### src/rtl/sar_adc_pkg.sv
// Shared types and default sizes for the SAR ADC scan sequencer.
package sar_adc_pkg;

    localparam int SAR_NUM_CH = 4;
    localparam int SAR_CH_W   = 2;
    localparam int SAR_DATA_W = 10;

    // Scan controller states.
    typedef enum logic [2:0] {
        ST_IDLE,
        ST_SELECT,
        ST_SETTLE,
        ST_START,
        ST_CONVERT,
        ST_STORE,
        ST_DONE
    } sar_state_t;

    // One tagged conversion result.
    typedef struct packed {
        logic [SAR_CH_W-1:0]   ch;
        logic [SAR_DATA_W-1:0] data;
        logic                  err;
    } sar_result_t;

endpackage

### src/rtl/sar_ch_picker.sv
// Lowest-set-bit finder over the pending channel mask.
module sar_ch_picker #(
    parameter int NUM_CH = 4,
    parameter int CH_W   = 2
) (
    input  logic [NUM_CH-1:0] mask,
    output logic [CH_W-1:0]   ch_idx,
    output logic              any_pending
);

    // Scan from the top down so the lowest set bit is the last one written.
    always_comb begin
        ch_idx      = '0;
        any_pending = 1'b0;
        for (int i = NUM_CH - 1; i >= 0; i--) begin
            if (mask[i]) begin
                ch_idx      = CH_W'(i);
                any_pending = 1'b1;
            end
        end
    end

endmodule

### src/rtl/sar_adc_sequencer.sv
// Multi-channel scan controller: drives the analog mux and sample/hold,
// starts one SAR conversion per enabled channel in ascending order and
// returns each result tagged with its channel.
module sar_adc_sequencer
    import sar_adc_pkg::*;
#(
    parameter int NUM_CH         = SAR_NUM_CH,
    parameter int CH_W           = SAR_CH_W,
    parameter int DATA_W         = SAR_DATA_W,
    parameter int SETTLE_CYCLES  = 4,
    parameter int TIMEOUT_CYCLES = 64
) (
    input  logic              clk,
    input  logic              rst,
    input  logic              trig,
    input  logic              cont_mode,
    input  logic [NUM_CH-1:0] ch_enable,
    input  logic              sar_eoc,
    input  logic [DATA_W-1:0] sar_data,
    output logic [CH_W-1:0]   mux_sel,
    output logic              sample_hold,
    output logic              sar_start,
    output logic              busy,
    output logic              result_valid,
    output logic [CH_W-1:0]   result_ch,
    output logic [DATA_W-1:0] result_data,
    output logic              result_err,
    output logic              scan_done,
    output logic              overrun
);

    localparam int SET_W = $clog2(SETTLE_CYCLES + 1);
    localparam int TMO_W = $clog2(TIMEOUT_CYCLES + 1);

    sar_state_t        state_reg;
    logic              first_reg;       // next SELECT starts a new scan
    logic [NUM_CH-1:0] pending_reg;
    logic [SET_W-1:0]  settle_cnt_reg;
    logic [TMO_W-1:0]  tmo_cnt_reg;
    logic              eoc_prev_reg;
    sar_result_t       result_reg;
    logic [CH_W-1:0]   mux_sel_reg;
    logic              sample_hold_reg;
    logic              sar_start_reg;
    logic              busy_reg;
    logic              result_valid_reg;
    logic              scan_done_reg;
    logic              overrun_reg;

    logic [NUM_CH-1:0] mask_src;
    logic [CH_W-1:0]   pick_ch;
    logic              pick_any;
    logic              eoc_rise;
    logic              tmo_hit;

    // At the first SELECT of a scan the live enable mask is used (and latched);
    // afterwards only the latched pending copy counts.
    assign mask_src = first_reg ? ch_enable : pending_reg;
    assign eoc_rise = sar_eoc & ~eoc_prev_reg;
    assign tmo_hit  = (tmo_cnt_reg + TMO_W'(1)) == TMO_W'(TIMEOUT_CYCLES);

    sar_ch_picker #(
        .NUM_CH (NUM_CH),
        .CH_W   (CH_W)
    ) u_picker (
        .mask        (mask_src),
        .ch_idx      (pick_ch),
        .any_pending (pick_any)
    );

    // Scan state machine with registered outputs, counters and eoc edge detect.
    always_ff @(posedge clk or posedge rst) begin
        if (rst) begin
            state_reg        <= ST_IDLE;
            first_reg        <= 1'b0;
            pending_reg      <= '0;
            settle_cnt_reg   <= '0;
            tmo_cnt_reg      <= '0;
            eoc_prev_reg     <= 1'b0;
            result_reg       <= '0;
            mux_sel_reg      <= '0;
            sample_hold_reg  <= 1'b0;
            sar_start_reg    <= 1'b0;
            busy_reg         <= 1'b0;
            result_valid_reg <= 1'b0;
            scan_done_reg    <= 1'b0;
            overrun_reg      <= 1'b0;
        end else begin
            eoc_prev_reg     <= sar_eoc;
            sample_hold_reg  <= 1'b0;
            sar_start_reg    <= 1'b0;
            result_valid_reg <= 1'b0;
            scan_done_reg    <= 1'b0;

            if (trig && state_reg != ST_IDLE) begin
                overrun_reg <= 1'b1;
            end

            case (state_reg)
                ST_IDLE: begin
                    if (trig) begin
                        state_reg <= ST_SELECT;
                        first_reg <= 1'b1;
                        busy_reg  <= 1'b1;
                    end
                end
                ST_SELECT: begin
                    first_reg   <= 1'b0;
                    pending_reg <= mask_src;
                    if (pick_any) begin
                        mux_sel_reg     <= pick_ch;
                        settle_cnt_reg  <= '0;
                        sample_hold_reg <= 1'b1;
                        state_reg       <= ST_SETTLE;
                    end else begin
                        scan_done_reg <= 1'b1;
                        state_reg     <= ST_DONE;
                    end
                end
                ST_SETTLE: begin
                    if (settle_cnt_reg == SET_W'(SETTLE_CYCLES - 1)) begin
                        sar_start_reg <= 1'b1;
                        state_reg     <= ST_START;
                    end else begin
                        settle_cnt_reg  <= settle_cnt_reg + SET_W'(1);
                        sample_hold_reg <= 1'b1;
                    end
                end
                ST_START: begin
                    tmo_cnt_reg <= '0;
                    state_reg   <= ST_CONVERT;
                end
                ST_CONVERT: begin
                    // An edge in the timeout cycle still counts as a good result.
                    if (eoc_rise) begin
                        result_reg       <= '{ch: mux_sel_reg, data: sar_data, err: 1'b0};
                        result_valid_reg <= 1'b1;
                        state_reg        <= ST_STORE;
                    end else if (tmo_hit) begin
                        result_reg       <= '{ch: mux_sel_reg, data: '0, err: 1'b1};
                        result_valid_reg <= 1'b1;
                        state_reg        <= ST_STORE;
                    end else begin
                        tmo_cnt_reg <= tmo_cnt_reg + TMO_W'(1);
                    end
                end
                ST_STORE: begin
                    pending_reg[mux_sel_reg] <= 1'b0;
                    state_reg                <= ST_SELECT;
                end
                ST_DONE: begin
                    if (cont_mode) begin
                        first_reg <= 1'b1;
                        state_reg <= ST_SELECT;
                    end else begin
                        busy_reg  <= 1'b0;
                        state_reg <= ST_IDLE;
                    end
                end
                default: begin
                    busy_reg  <= 1'b0;
                    state_reg <= ST_IDLE;
                end
            endcase
        end
    end

    assign mux_sel      = mux_sel_reg;
    assign sample_hold  = sample_hold_reg;
    assign sar_start    = sar_start_reg;
    assign busy         = busy_reg;
    assign result_valid = result_valid_reg;
    assign result_ch    = result_reg.ch;
    assign result_data  = result_reg.data;
    assign result_err   = result_reg.err;
    assign scan_done    = scan_done_reg;
    assign overrun      = overrun_reg;

endmodule

### config.mk
export PLATFORM = ihp-sg13g2
export DESIGN_NAME = sar_adc_sequencer
export DESIGN_NICKNAME = d
export VERILOG_FILES = /design/src/rtl/sar_adc_pkg.sv /design/src/rtl/sar_ch_picker.sv /design/src/rtl/sar_adc_sequencer.sv
export SDC_FILE = /design/constraint.sdc
export NUM_CORES = 1
export LEC_CHECK = 0
export ABC_AREA = 0
export BUFFER_PORTS_ARGS = -buffer_cell sg13g2_buf_2
export CAP_MARGIN = 20
export CELL_PAD_IN_SITES_DETAIL_PLACEMENT = 2
export CELL_PAD_IN_SITES_GLOBAL_PLACEMENT = 2
export CORE_MARGIN = 20
export CORE_UTILIZATION = 25
export CTS_CLUSTER_DIAMETER = 200
export DETAILED_ROUTE_END_ITERATION = 8
export PLACE_DENSITY_LB_ADDON = 0.1
export SKIP_LAST_GASP = 1
export SLEW_MARGIN = 20
export SYNTH_ARGS = -nofsm -noshare
export SYNTH_HDL_FRONTEND = slang
export SYNTH_SLANG_ARGS = --single-unit
export TNS_END_PERCENT = 50
### constraint.sdc
create_clock -name clk -period 1.9 [get_ports clk]
set_clock_uncertainty 0.1 [all_clocks]
set_input_delay 0.57 -clock clk [delete_from_list [all_inputs] [get_ports clk]]
set_output_delay 0.57 -clock clk [all_outputs]
set_load 0.03 [all_outputs]
* After elaboration in Yosys (flattened, before gate mapping)
Cells that the tools add are included.
** Word-level totals
- Register bits after elaboration :: 40
- Bits in latches :: 0
- Bits in writable memories :: 0
- Memory bits (read-only) :: 0
- Bits of input ports :: 19
- Output and inout bits :: 21
- Logic and storage cells :: 101
- Memories kept :: 0
** Cells by class
- Add/sub/neg operators :: 2
- Multiply operators :: 0
- Divide/modulo/power cells :: 0
- $lt $le $gt $ge :: 2
- Eq/ne operators :: 17
- Shift operators :: 0
- Mux-type cells :: 42
- Bitwise logic cells :: 5
- Reductions and logical operators :: 17
** Operators with widths (count)
- two-way mux 13 bit :: 2
- two-way mux 3 bit :: 7
- case mux 3 bit (7 select lines) :: 1
- two-way mux 1 bit :: 18
- inequality test 2 bit, second input constant :: 8
- AND reduction 3 bit :: 5
- two-way mux 7 bit :: 2
- case mux 7 bit (2 select lines) :: 1
- == test 3 x 2 -> 1 bit, second input constant :: 3
- == test 3 bit, second input constant :: 3
- two-way mux 2 bit :: 4
- case mux 4 bit (2 select lines) :: 1
- nonzero test 2 bit :: 4
- adder 7 x 1 -> 7 bit, second input constant :: 1
- == test 7 bit, second input constant :: 1
- case mux 1 bit (3 select lines) :: 2
- case mux 3 bit (2 select lines) :: 1
- nonzero test 3 bit :: 2
- OR reduction 5 bit :: 1
- bitwise AND 4 bit :: 1
- two-way mux 4 bit :: 1
- inverter 4 bit :: 1
- AND reduction 2 bit :: 2
- adder 3 x 1 -> 3 bit, second input constant :: 1
- 10 further kinds :: 12

* Logic depth before layout (Yosys ltp)
Gate-level depths: netlist of run 1.
- Word-level depth :: 7
- Depth in mapped cells :: 7
- Gate-level depth less buffers :: 4

* By module
A second synthesis of run 1 with hierarchy kept.
** Unflattened totals
- Cells, all modules :: 196
- Area total of the unflattened synthesis :: 3541.6 um2
** Modules (own cells, without submodules)
- sar_adc_sequencer :: times used 1, cells an instance 190, area an instance 3479.9 um2, seq. area each 1959.6 um2
- sar_ch_picker :: times used 1, cells an instance 6, area an instance 61.7 um2, seq. area each 0.0 um2

* Least setup slack after synthesis of run 1
No wires, ideal clock.
- Kind :: input port to flip-flop
- From :: input sar_eoc
- To :: register result_reg (netlist bit result_ch[0])
- Setup time :: 124 ps
- Arrival time :: 1162 ps
- Required time :: 1676 ps
- Slack :: 514 ps
- Stages on the path :: 5
- Path buffers :: 1
- Path through :: nand2b_1 -> o21ai_1 -> buf_4 -> nor2b_2 -> mux2_2
** Between the ends
- Cells in the longest elaborated chain, start to end :: 3
** Ends and longest elaborated chain
- start: declaration :: RTL line sar_adc_sequencer.sv:18 : input logic sar_eoc,
- bitwise AND 1 bit (*) :: RTL line sar_adc_sequencer.sv:59 : assign eoc_rise = sar_eoc & ~eoc_prev_reg;
- nonzero test 2 bit (no source line)
- AND reduction 2 bit (no source line)
- end signal: assignment :: RTL line sar_adc_sequencer.sv:136 : result_reg <= '{ch: mux_sel_reg, data: sar_data, err: 1'b0};
- end signal: assignment :: RTL line sar_adc_sequencer.sv:140 : result_reg <= '{ch: mux_sel_reg, data: '0, err: 1'b1};
- end: declaration :: RTL line sar_adc_sequencer.sv:41 : sar_result_t result_reg;
Every way passes the cells marked *; elsewhere a longest branch is shown, timed or not.
A chain may end at the register's enable or synchronous reset.

* Worst setup path in the final report of run 1
- From :: register state_reg[1]
- To :: register result_reg (netlist bit result_data[8])
** Between the ends
- Cells in the longest elaborated chain, start to end :: 2
** Ends and longest elaborated chain
- start: declaration :: RTL line sar_adc_sequencer.sv:35 : sar_state_t state_reg;
- start signal: assignment :: RTL line sar_adc_sequencer.sv:74 : state_reg <= ST_IDLE;
- start signal: assignment :: RTL line sar_adc_sequencer.sv:102 : state_reg <= ST_SELECT;
- start signal: assignment :: RTL line sar_adc_sequencer.sv:114 : state_reg <= ST_SETTLE;
- == test 3 bit :: RTL line sar_adc_sequencer.sv:99 : case (state_reg)
- AND reduction 2 bit (no source line)
No other way between the ends.

==> results of run 1 <==
==> power by group through the flow <==
stage          clock network (mW)  logic (mW)  registers, mW
6_report                    0.373       0.921           1.72
5_1_grt                     0.425        1.02           1.76
4_1_cts                     0.388       0.944           1.73
3_5_place_dp                    0       0.943           1.74
3_3_place_gp                    0       0.944           1.74
2_1_floorplan                   0       0.526           1.83
==> layout make-up <==
| class | count | area, um2 | area share (%) |
|---|---|---|---|
| Clock buffer | 9 | 131 | 3.19 |
| Inverter | 26 | 142 | 3.46 |
| Multi-Input combinational cell | 139 | 1360 | 33.2 |
| Sequential cell | 40 | 1960 | 47.9 |
| Timing Repair Buffer | 59 | 503 | 12.3 |
==> worst max-delay path: stages (launching register included) <==
cell	delay [ps]
dfrbpq_1	230
buf_1	120
or2_1	190
nor3_1	250
buf_1	230
nand2_1	90
o21ai_1	40
==> final timing paths <==
check | endpoint | slack [ps]
hold reg to reg | tmo_cnt_reg[6]$_DFFE_PP0P_ | 190
setup reg to reg | result_data[8]$_DFFE_PP0P_ | 530
min in group asynchronous | result_data[2]$_DFFE_PP0P_ | 570
hold / removal | tmo_cnt_reg[6]$_DFFE_PP0P_ | 190
max in group asynchronous | settle_cnt_reg[2]$_DFFE_PP0P_ | 790
setup / recovery | result_data[8]$_DFFE_PP0P_ | 530
==> metal layers <==
layer   up-vias  share of wire (%)  track usage [%]
Metal2      776                 53             10.2
Metal3        0                 47             7.38
Metal1      879                  -                -
Metal4        0                  0                0
Metal5        -                  0                0
==> Yosys cell counts <==
cell / n / area, um2
dfrbpq_1: 40 / 1960
o21ai_1: 32 / 290
inv_1: 26 / 142
nand2_1: 19 / 138
a21oi_1: 12 / 109
nand2b_1: 10 / 90.7
nor2_1: 10 / 72.6
a22oi_1: 8 / 86.8
nor2b_1: 7 / 63.5
a21o_1: 4 / 50.8
a221oi_1: 4 / 58.1
and2_1: 4 / 36.3
nand3_1: 4 / 36.3
nor4_1: 4 / 43.5
buf_1: 3 / 21.8
buf_4: 3 / 43.5
mux2_1: 3 / 54.4
nand3b_1: 3 / 38.1
nand4_1: 3 / 32.7
nor3_1: 3 / 27.2
buf_2: 2 / 18.1
mux2_2: 2 / 39.9
buf_8: 1 / 23.6
nand2_2: 1 / 10.9
nand2b_2: 1 / 14.5
nor2_2: 1 / 10.9
nor2b_2: 1 / 12.7
or2_1: 1 / 9.07
or3_2: 1 / 14.5
or4_2: 1 / 16.3
==> kinds of logic after synthesis <==
| group | Yosys count | share of synthesized area [%] |
|---|---|---|
| buf+inv | 35 | 6.97 |
| simple gates | 74 | 18.7 |
| flops | 40 | 55.0 |
| mux | 5 | 2.65 |
| compound gates | 60 | 16.7 |
==> stage by stage <==
step	total power, mW	utilization [%]	hold WS, ps	cell area, um2	setup slack (ps)
2_1_floorplan	2.35	-	154	3570	326
3_3_place_gp	2.69	29.3	166	3960	332
3_5_place_dp	2.68	29.3	173	3960	327
4_1_cts	3.06	30.3	187	4090	491
5_1_grt	3.21	30.3	216	4090	378
6_report	3.02	30.3	187	4090	529
==> results.txt, run 1 <==
The run finished with clean final reports. The floorplan step defined a die boundary enclosing 25,400 um2. TritonCTS built the clock tree. Dividing the detail-routed via count by the number of cells gives 6.06. The worst hold path begins at tmo_cnt_reg[6]$_DFFE_PP0P_. Dividing the detail-routed wire length by the instance count gives 28.5 um. The clock drives 40 sinks. The run gives 4.32% as the global-route usage over all layers. Entering global routing, the biggest net connects 9 pins. The post-route non-filler standard cell count came out at 273. Counting flops and latches in the post-synthesis netlist gives 40. The critical-path maximum fanout was 8; the worst supply voltage drop on vdd was 9860 uV.

The maximum operating frequency was 730 MHz; the transition time of the tightest slew-check pin was 340 ps. The tools report the remaining number of nets flagged by the antenna check after routing as 0. After filler insertion, the fill cell instance count of the layout stands at 978. Buffers added to address setup during post-CTS repair amount to 0. The internal portion of the total power is 2.11 mW. The sequential cell fraction of total power was 57.1%; the setup violation total in the final timing report was 0. The switching power share of the total came out at 30.2%.

Dividing the final minimum period by the clock period gives 72.1%. At the worst endpoint, the required time is 1900 ps. STA classifies the critical path endpoint as a register. Summed over all cells, the static leakage comes to 593 nW. The run gives 1,655 as the total via count in the routed design. The clock insertion delay at the later pin of the skew report was 230 ps; the total inserted antenna cells was 0. The logs give 9 for the total clock buffers created by CTS and 12.4% for the fraction of power consumed by the clock network. The power density over the cells is 737 nW/um2, and the tightest slew margin relative to the limit is 86.4%.

The routability congestion estimate came out at 0.501. The design received a total of 0 well taps at floorplan. The remaining routing DRC violations is 0, and the sum of routed wire segments on Metal2 is 4160 um. For the cell count after synthesis, the log shows 214. The path class of the tightest hold or removal check is register to register. Setup repair after global routing left no endpoint under its margin.

The number of maximum-capacitance constraint violations is 0, and the portion of the post-synthesis area used by sequential elements is 55.0%. Port buffering added 39 buffers. Buffers inserted to repair hold after CTS numbered 0. The core region is 13,500 um2. During I/O placement, the number of pins put on the boundary was 40. Commonest non-fill, non-tap cell in the layout: buf_2.

After legalization and detailed placement, the total HPWL measured 6120 um. Synthesis instantiated 30 different standard cells from the library. For this configuration, the core starts out at a cell density of 26.4%. After detailed routing, the Metal3 layer carries 3630 um of wire. The area growth from synthesis to layout is 14.8%. The flip-flop count of the largest register after layout was 10. STA classifies the critical path startpoint as a register.

For this run the aggregate overflow at the end of global routing stands at 0. Setup total negative slack on the finished layout was measured at 0 ps. The total count of max-transition violations in the final report is 0. Measured along the y axis, the die boundary spans 159 um. The root buffer cell chosen for the clock tree is buf_4.

The cell total after placement is 264. The x dimension of the die was 159 um; the post-synthesis average cell area was 16.7 um2. The standard-cell row count came out at 30.

The global-route wire length before repair came out at 12,300 um. The initial antenna violation count was 0; the synthesis warning total was 1. The worst hold path stage count was 2.

The number of max-fanout violations in the final report was 0; the routed wire length on Metal4 was 0 um. The startpoint of the most critical register-to-register path is state_reg[1]$_DFFE_PP0P_. Area of the mapped netlist: 3570 um2.

The critical path class was register to register. Once the clock tree was built, the resizer swapped 0 gates to a different size. Leaving out fill and tap cells, the most frequent cells in the layout are buf_2, dfrbpq_1, o21ai_1, inv_1, nand2_1. The H-tree was split into 3 levels. In this run the worst setup path begins at state_reg[1]$_DFFE_PP0P_. The logs give 294 for the count of nets after finishing and 233 for the net count after synthesis.

The logs give 0 for the final number of hold-violating endpoints and 7790 um for the routed wire length. The pre-antenna-repair detailed-routing pass consisted of 4 iterations. The path depth of the worst reg2reg path works out to 6. After clock tree synthesis, the clock-pin slew on the worst setup and hold paths is 50 ps. Data arrival time at the worst-slack endpoint: 1370 ps. Part of the power in combinational logic: 30.5%. The first routing iteration left 38 violations. The clock period could shrink to 1370 ps.

The switching power summed over all nets is 0.911 mW, and the fraction of layout instances using a drive strength above 1 is 21.2%. Counting along the longest clock path gives a buffer depth of 2. The number of global-route vias before repair came out at 1,878.
Note: power is estimated with default switching activity, not from simulation.
==> run 2, diff against run 1 <==
Clock period 1.9 ns to 1.3 ns, I/O delays scaled along.
==> results.txt, run 2 (synthesized netlist as in run 1, its figures left out) <==
The tools report the routability congestion estimate as 0.491 (-2.0%). For the maximum operating frequency, the log shows 826 MHz (+13%). TritonCTS built the clock tree. The flow ran to the end, and the final reports show no timing, DRC or antenna violations. Maximum number of pins on one net before global-route repair: 9 (unchanged). The register-to-register setup slack is 90 ps (-440 ps). The transition time of the tightest slew-check pin was 263 ps (-77.2 ps); the total inserted antenna cells was 0 (unchanged).

The top cell types in the final layout, fill and taps aside, are buf_2, dfrbpq_1, buf_1, o21ai_1, inv_1. The capturing element of the worst setup path is tmo_cnt_reg[0]$_DFFE_PP0P_. The post-place setup slack came out at 26.2 ps (-301 ps).

Final critical path time including I/O delays and setup: 1210 ps (-160 ps). For the count of nets after finishing, the log shows 315 (+7.1%). The via density per instance was 5.75 (-5.1%). The remaining routing DRC violations came out at 0 (unchanged). Tracing the worst setup path back leads to its startpoint at tmo_cnt_reg[0]$_DFFE_PP0P_. Startpoint type of the worst setup path: a register. The critical path is of the register to register type.

The logs give 4610 um (+11%) for the sum of routed wire segments on Metal2 and 1360 um2 (unchanged) for the area occupied by multi-input gates. The well tap count is 0 (unchanged). Commonest non-fill, non-tap cell in the layout: buf_2. The power density over the cells is 1050 nW/um2 (+42%), and the clock insertion delay at the later pin of the skew report is 230 ps (about the same).

The logs give 47 (+24%) for the iteration-0 DRC count of the detailed router and 284 (+7.6%) for the cell total after placement. The remaining number of nets flagged by the antenna check after routing came out at 0 (unchanged). Flip-flop count of the largest register after layout: 10 (unchanged). The final cycle utilization of the critical path was 93.1% (+21 points). The cell at the root of the clock tree is buf_4. The tools report the number of global-route vias before repair as 1,988 (+5.9%).

The worst register-to-register path begins at tmo_cnt_reg[0]$_DFFE_PP0P_. The x dimension of the die is 159 um (unchanged). The register clock-pin slew on the reported worst setup and hold paths is 40 ps (about the same), and the maximum buffer depth of the clock tree is 2 (unchanged).

The total congestion overflow after global routing is 0 (unchanged), and the starting density of the core is 26.4% (unchanged). The critical path endpoint category is a register. The tightest slew margin relative to the limit is 89.5% (+3.1 points), and the final number of hold-violating endpoints is 0 (unchanged). The data arrival time at the worst-slack endpoint is 1210 ps (-160 ps), and the static leakage is 585 nW (-1.4%). The logs give 1,691 (+2.2%) for the total via count in the routed design and 9 (unchanged) for the total clock buffers created by CTS. The logs give 0 (unchanged) for the setup violation total in the final timing report and 294 (+7.7%) for the post-route non-filler standard cell count. Level count of the clock H-tree: 3 (unchanged). The die height was 159 um (unchanged); the first-pass iteration count of the detailed router was 3 (-1).

The run gives 8240 um (+5.8%) as the routed wire length. The run gives 40 (unchanged) as the clock sink count. The path class of the tightest hold or removal check is primary input to register. In this run the critical register-to-register path is captured at tmo_cnt_reg[0]$_DFFE_PP0P_.

The critical-path maximum fanout is 7 (-1), and the count of buffers inserted at the top-level ports is 39 (unchanged). The tools report the Metal3 wire length as 3640 um (about the same). The tools report the total count of max-transition violations in the final report as 0 (unchanged). The path depth of the worst reg2reg path works out to 7 (+1).

The number of maximum-capacitance constraint violations is 0 (unchanged), and the fraction of layout instances using a drive strength above 1 is 21.4% (+0.18 points). The logs give 4.48 mW (+48%) for the sum of internal, switching and leakage power and 25,400 um2 (unchanged) for the die area. The number of top-level design ports came out at 40 (unchanged).

The relative area change from synthesis to final layout was 19.7%. The global-route usage over all layers came out at 4.57% (+0.24 points). The data required time of the critical path came out at 1300 ps (-600 ps). The tools report the number of max-fanout violations in the final report as 0 (unchanged).

The average wire per cell in the routed design was 28.0 um (-1.7%). For the worst supply voltage drop on vdd, the log shows 5780 uV (-41%). The logs give 0 (unchanged) for the post-cts hold buffer count and 6600 um (+7.7%) for the detailed placer's ending HPWL. The standard-cell row count was 30 (unchanged). Highest signal layer in the routed design: Metal3. The sequential cell area came out at 1960 um2 (unchanged). For the initial antenna violation count, the log shows 0 (unchanged). The hold slack was 164 ps (-22.9 ps).

The tools report the routed wire length on Metal4 as 0 um (unchanged). The count of filler cells inserted in the layout is 969 (-0.92%). The area of the core was 13,500 um2 (unchanged); the final setup slack of the worst path was 89.6 ps (-440 ps).

The tools report the global-route wire length before repair as 13,100 um (+5.9%).
run 2: changes by cell type in the layout (fill, tap and decap cells not counted):
cell	before	now
buf_1	18	35
buf_2	41	44
buf_8	0	1
inv_1	26	25
inv_2	0	1
run 2: worst max-delay path, stage by stage (launching register included):
cell      delay, ps
dfrbpq_1        180
nand4_1         120
buf_2           110
o21ai_1         120
buf_1           180
buf_1           130
nand3b_1         80
a22oi_1          50
run 2: per-stage QoR:
stage,setup TNS (ps),cell area [um2],utilization [%]
finish,0,4270,31.6
global placement,0,4130,30.6
CTS,0,4260,31.5
detailed placement,0,4130,30.6
floorplan,0,3570,-
global route,-54.4,4270,31.6
run 2: power by group:
group / internal (mW) / switching [mW]
Combinational: 0.596 / 0.855
Clock: 0.254 / 0.279
Sequential: 2.28 / 0.214
Total: 3.13 / 1.35
run 2: metal layers:
layer | vias to the layer above | GRT usage [%]
Metal5 | - | 0
Metal4 | 0 | 0
Metal3 | 0 | 7.44
Metal2 | 766 | 11.2
Metal1 | 925 | -
run 2: timing repair:
action,4_1_cts,5_1_grt
setup buffers,0,1
gates resized for setup,0,0
setup endpoints to repair,0,12
run 2: worst min path at each step:
stage	from	endpoint	slack (ps)	depth (start not counted)
floorplan	tmo_cnt_reg[6]$_DFFE_PP0P_	tmo_cnt_reg[6]$_DFFE_PP0P_	150	2
global placement	tmo_cnt_reg[6]$_DFFE_PP0P_	tmo_cnt_reg[6]$_DFFE_PP0P_	170	2
detailed placement	tmo_cnt_reg[6]$_DFFE_PP0P_	tmo_cnt_reg[6]$_DFFE_PP0P_	180	2
CTS	sar_eoc	eoc_prev_reg$_DFF_PP0_	150	1
global route	sar_eoc	eoc_prev_reg$_DFF_PP0_	130	1
finish	sar_eoc	eoc_prev_reg$_DFF_PP0_	160	1
run 2: layout make-up:
class,count,share of cell area (%)
Inverter,26,3.36
Clock buffer,9,3.06
Sequential cell,40,45.9
Multi-Input combinational cell,139,31.8
Timing Repair Buffer,80,15.9
==> run 3, diff against run 2 <==
Settings changed: CORE_UTILIZATION 25 to 36.
==> results.txt, run 3 (synthesized netlist as in run 1, its figures left out) <==
Global-route wire length before repair: 12,100 um (-7.1%). The min-delay analysis places its worst path in the category primary input to register. Remaining number of nets flagged by the antenna check after routing: 0 (unchanged).

The power density over the cells was 1070 nW/um2 (+1.8%). The maximum number of pins on one net before global-route repair came out at 9 (unchanged). The total via count in the routed design is 1,687 (-0.24%), and the routability congestion estimate is 0.486 (-1.1%). The startpoint type of the worst setup path is a register. The standard-cell row count is 25 (-17%).

Relative to the synthesized area, the layout overhead comes to 17.3%. The logs give 1960 um2 (unchanged) for the sequential cell area and 0 (unchanged) for the post-cts hold buffer count. For the final number of hold-violating endpoints, the log shows 0 (unchanged). The well tap count is 0 (unchanged), and the fraction of layout instances using a drive strength above 1 is 22.7% (+1.3 points). The cell total after placement is 273 (-3.9%), and the average wire per cell in the routed design is 27.1 um (-3.2%). The number of maximum-capacitance constraint violations was 0 (unchanged); the iteration-0 DRC count of the detailed router was 78 (+66%). The count of buffers inserted at the top-level ports works out to 39 (unchanged). The final cycle utilization of the critical path is 92.0% (-1.1 points). Register clock-pin slew on the reported worst setup and hold paths: 40 ps (about the same). The clock insertion delay at the later pin of the skew report was 230 ps (about the same); the die height was 140 um (-12%).

The logs give 303 (-3.8%) for the count of nets after finishing and 7660 um (-7.1%) for the routed wire length. The detailed placer's ending HPWL came out at 5970 um (-9.6%). The number of buffers added for setup after CTS was 0 (unchanged). For the starting density of the core, the log shows 38.2% (+12 points).

Clock tree synthesis selected as its root buffer the cell buf_4. The post-cts resize count is 0 (unchanged). The critical path endpoint category was a register.

The part of the power in combinational logic was 32.0% (-0.4 points). The initial antenna violation count is 0 (unchanged). By startpoint and endpoint, the worst setup path is classified as register to register. The final critical path time including I/O delays and setup was 1200 ps (-14.9 ps). For the die area, the log shows 19,500 um2 (-23%). The remaining routing DRC violations was 0 (unchanged). The run gives 12,300 uV (+110%) as the worst supply voltage drop on vdd.

The count of filler cells inserted in the layout was 628 (-35%). The run gives 5.58% (+1.0 points) as the global-route usage over all layers. The x dimension of the die works out to 140 um (-12%).

The flow ran to the end, and the final reports show no timing, DRC or antenna violations. The tools report the first-pass iteration count of the detailed router as 4 (+1). The switching power share of the total was 30.2% (+0.15 points).

The tools report the total count of max-transition violations in the final report as 0 (unchanged). Setup repair after global routing left no endpoint under its margin. The Metal3 usage in global routing is 8.19% (+0.74 points), and the switching power summed over all nets is 1.35 mW (+0.28%). The area of the core came out at 9340 um2 (-31%). The total inserted antenna cells is 0 (unchanged). The maximum buffer depth of the clock tree came out at 2 (unchanged).

The Metal4 routing resource usage after global routing was 0.0480% (+0.048 points). The level count of the clock H-tree was 3 (unchanged); the setup violation total in the final timing report was 0 (unchanged). The logs give 89.8% (+0.25 points) for the tightest slew margin relative to the limit and 836 MHz (+1.2%) for the maximum operating frequency. The logs give 282 (-4.1%) for the post-route non-filler standard cell count and 334 nW (-43%) for the static leakage. The run gives 56.0% (+0.3 points) as the sequential cell fraction of total power. The logs give 1,916 (-3.6%) for the number of global-route vias before repair and 40 (unchanged) for the number of top-level design ports.

The clock sink count was 40 (unchanged). TritonCTS built the clock tree. Flip-flop count of the largest register after layout: 10 (unchanged). For the Metal2 routing resource usage after global routing, the log shows 15.0% (+3.7 points). The layer carrying the most global-route usage is Metal2.

The critical-path maximum fanout is 8 (+1). The number of max-fanout violations in the final report was 0 (unchanged); the internal power consumption was 3.12 mW (-0.41%). The total clock buffers created by CTS was 9 (unchanged); the area occupied by multi-input gates was 1360 um2 (unchanged). The data arrival time at the worst-slack endpoint is 1190 ps (-20 ps), and the via density per instance is 5.98 (+4.0%). The data required time of the critical path was 1290 ps (about the same). The transition time of the tightest slew-check pin works out to 257 ps (-6.28 ps). Fraction of power consumed by the clock network: 12.0% (about the same). The commonest non-fill, non-tap cell in the layout was buf_2.

The final-layout setup total negative slack came out at 0 ps (unchanged). The top cell types in the final layout, fill and taps aside, are buf_2, dfrbpq_1, o21ai_1, inv_1, buf_1. The total congestion overflow after global routing is 0 (unchanged).
run 3: changes by cell type in the layout (fill, tap and decap cells not counted), sizes merged:
cell	before	now
buf	89	77
run 3: final cells by class:
class / count / share of cell area, %
sequential: 40 / 46.9
multi-input combinational: 139 / 32.5
timing repair buffer: 68 / 14.1
inverter: 26 / 3.43
clock buffer: 9 / 3.12
run 3: per-layer routing:
metal | wire length, um | up-vias
Metal1 | - | 897
Metal2 | 4490 | 780
Metal3 | 3110 | 10
Metal4 | 57 | 0
Metal5 | 0 | -
run 3: stage by stage:
step                hold slack (ps)  total power [mW]  util (%)  instance area (um2)  setup WS (ps)
finish                          158              4.47      44.8                 4180            105
global route                    129              4.72      44.8                 4180           2.87
CTS                             148              4.51      44.8                 4180           86.4
detailed placement              178              3.97      43.4                 4050          -39.8
global placement                170              3.94      43.4                 4050           3.04
floorplan                       154              3.44         -                 3570           33.3
run 3: path summary, 6_finish.rpt:
kind	slack [ps]	cells after the start	to	from
max in group asynchronous	500	3	sample_hold$_DFF_PP0_	rst
min in group asynchronous	330	2	result_data[3]$_DFFE_PP0P_	rst
worst min register to register	190	1	overrun$_DFFE_PP0P_	overrun$_DFFE_PP0P_
worst min-delay path	160	1	eoc_prev_reg$_DFF_PP0_	sar_eoc
worst max register to register	100	5	tmo_cnt_reg[2]$_DFFE_PP0P_	tmo_cnt_reg[3]$_DFFE_PP0P_
worst max-delay path	100	5	tmo_cnt_reg[2]$_DFFE_PP0P_	tmo_cnt_reg[3]$_DFFE_PP0P_
run 3: worst max-delay path: stages (launching register included):
cell      delay (ps)
dfrbpq_1         210
nand4_1          180
o21ai_1          170
buf_2            170
nor2_1            80
a221oi_1         150
run 3: power groups by stage:
stage	sequential, mW	combinational [mW]	clock, mW
floorplan	2.67	0.769	0
global placement	2.51	1.43	0
detailed placement	2.52	1.44	0
CTS	2.51	1.46	0.553
global route	2.54	1.59	0.601
finish	2.50	1.43	0.536
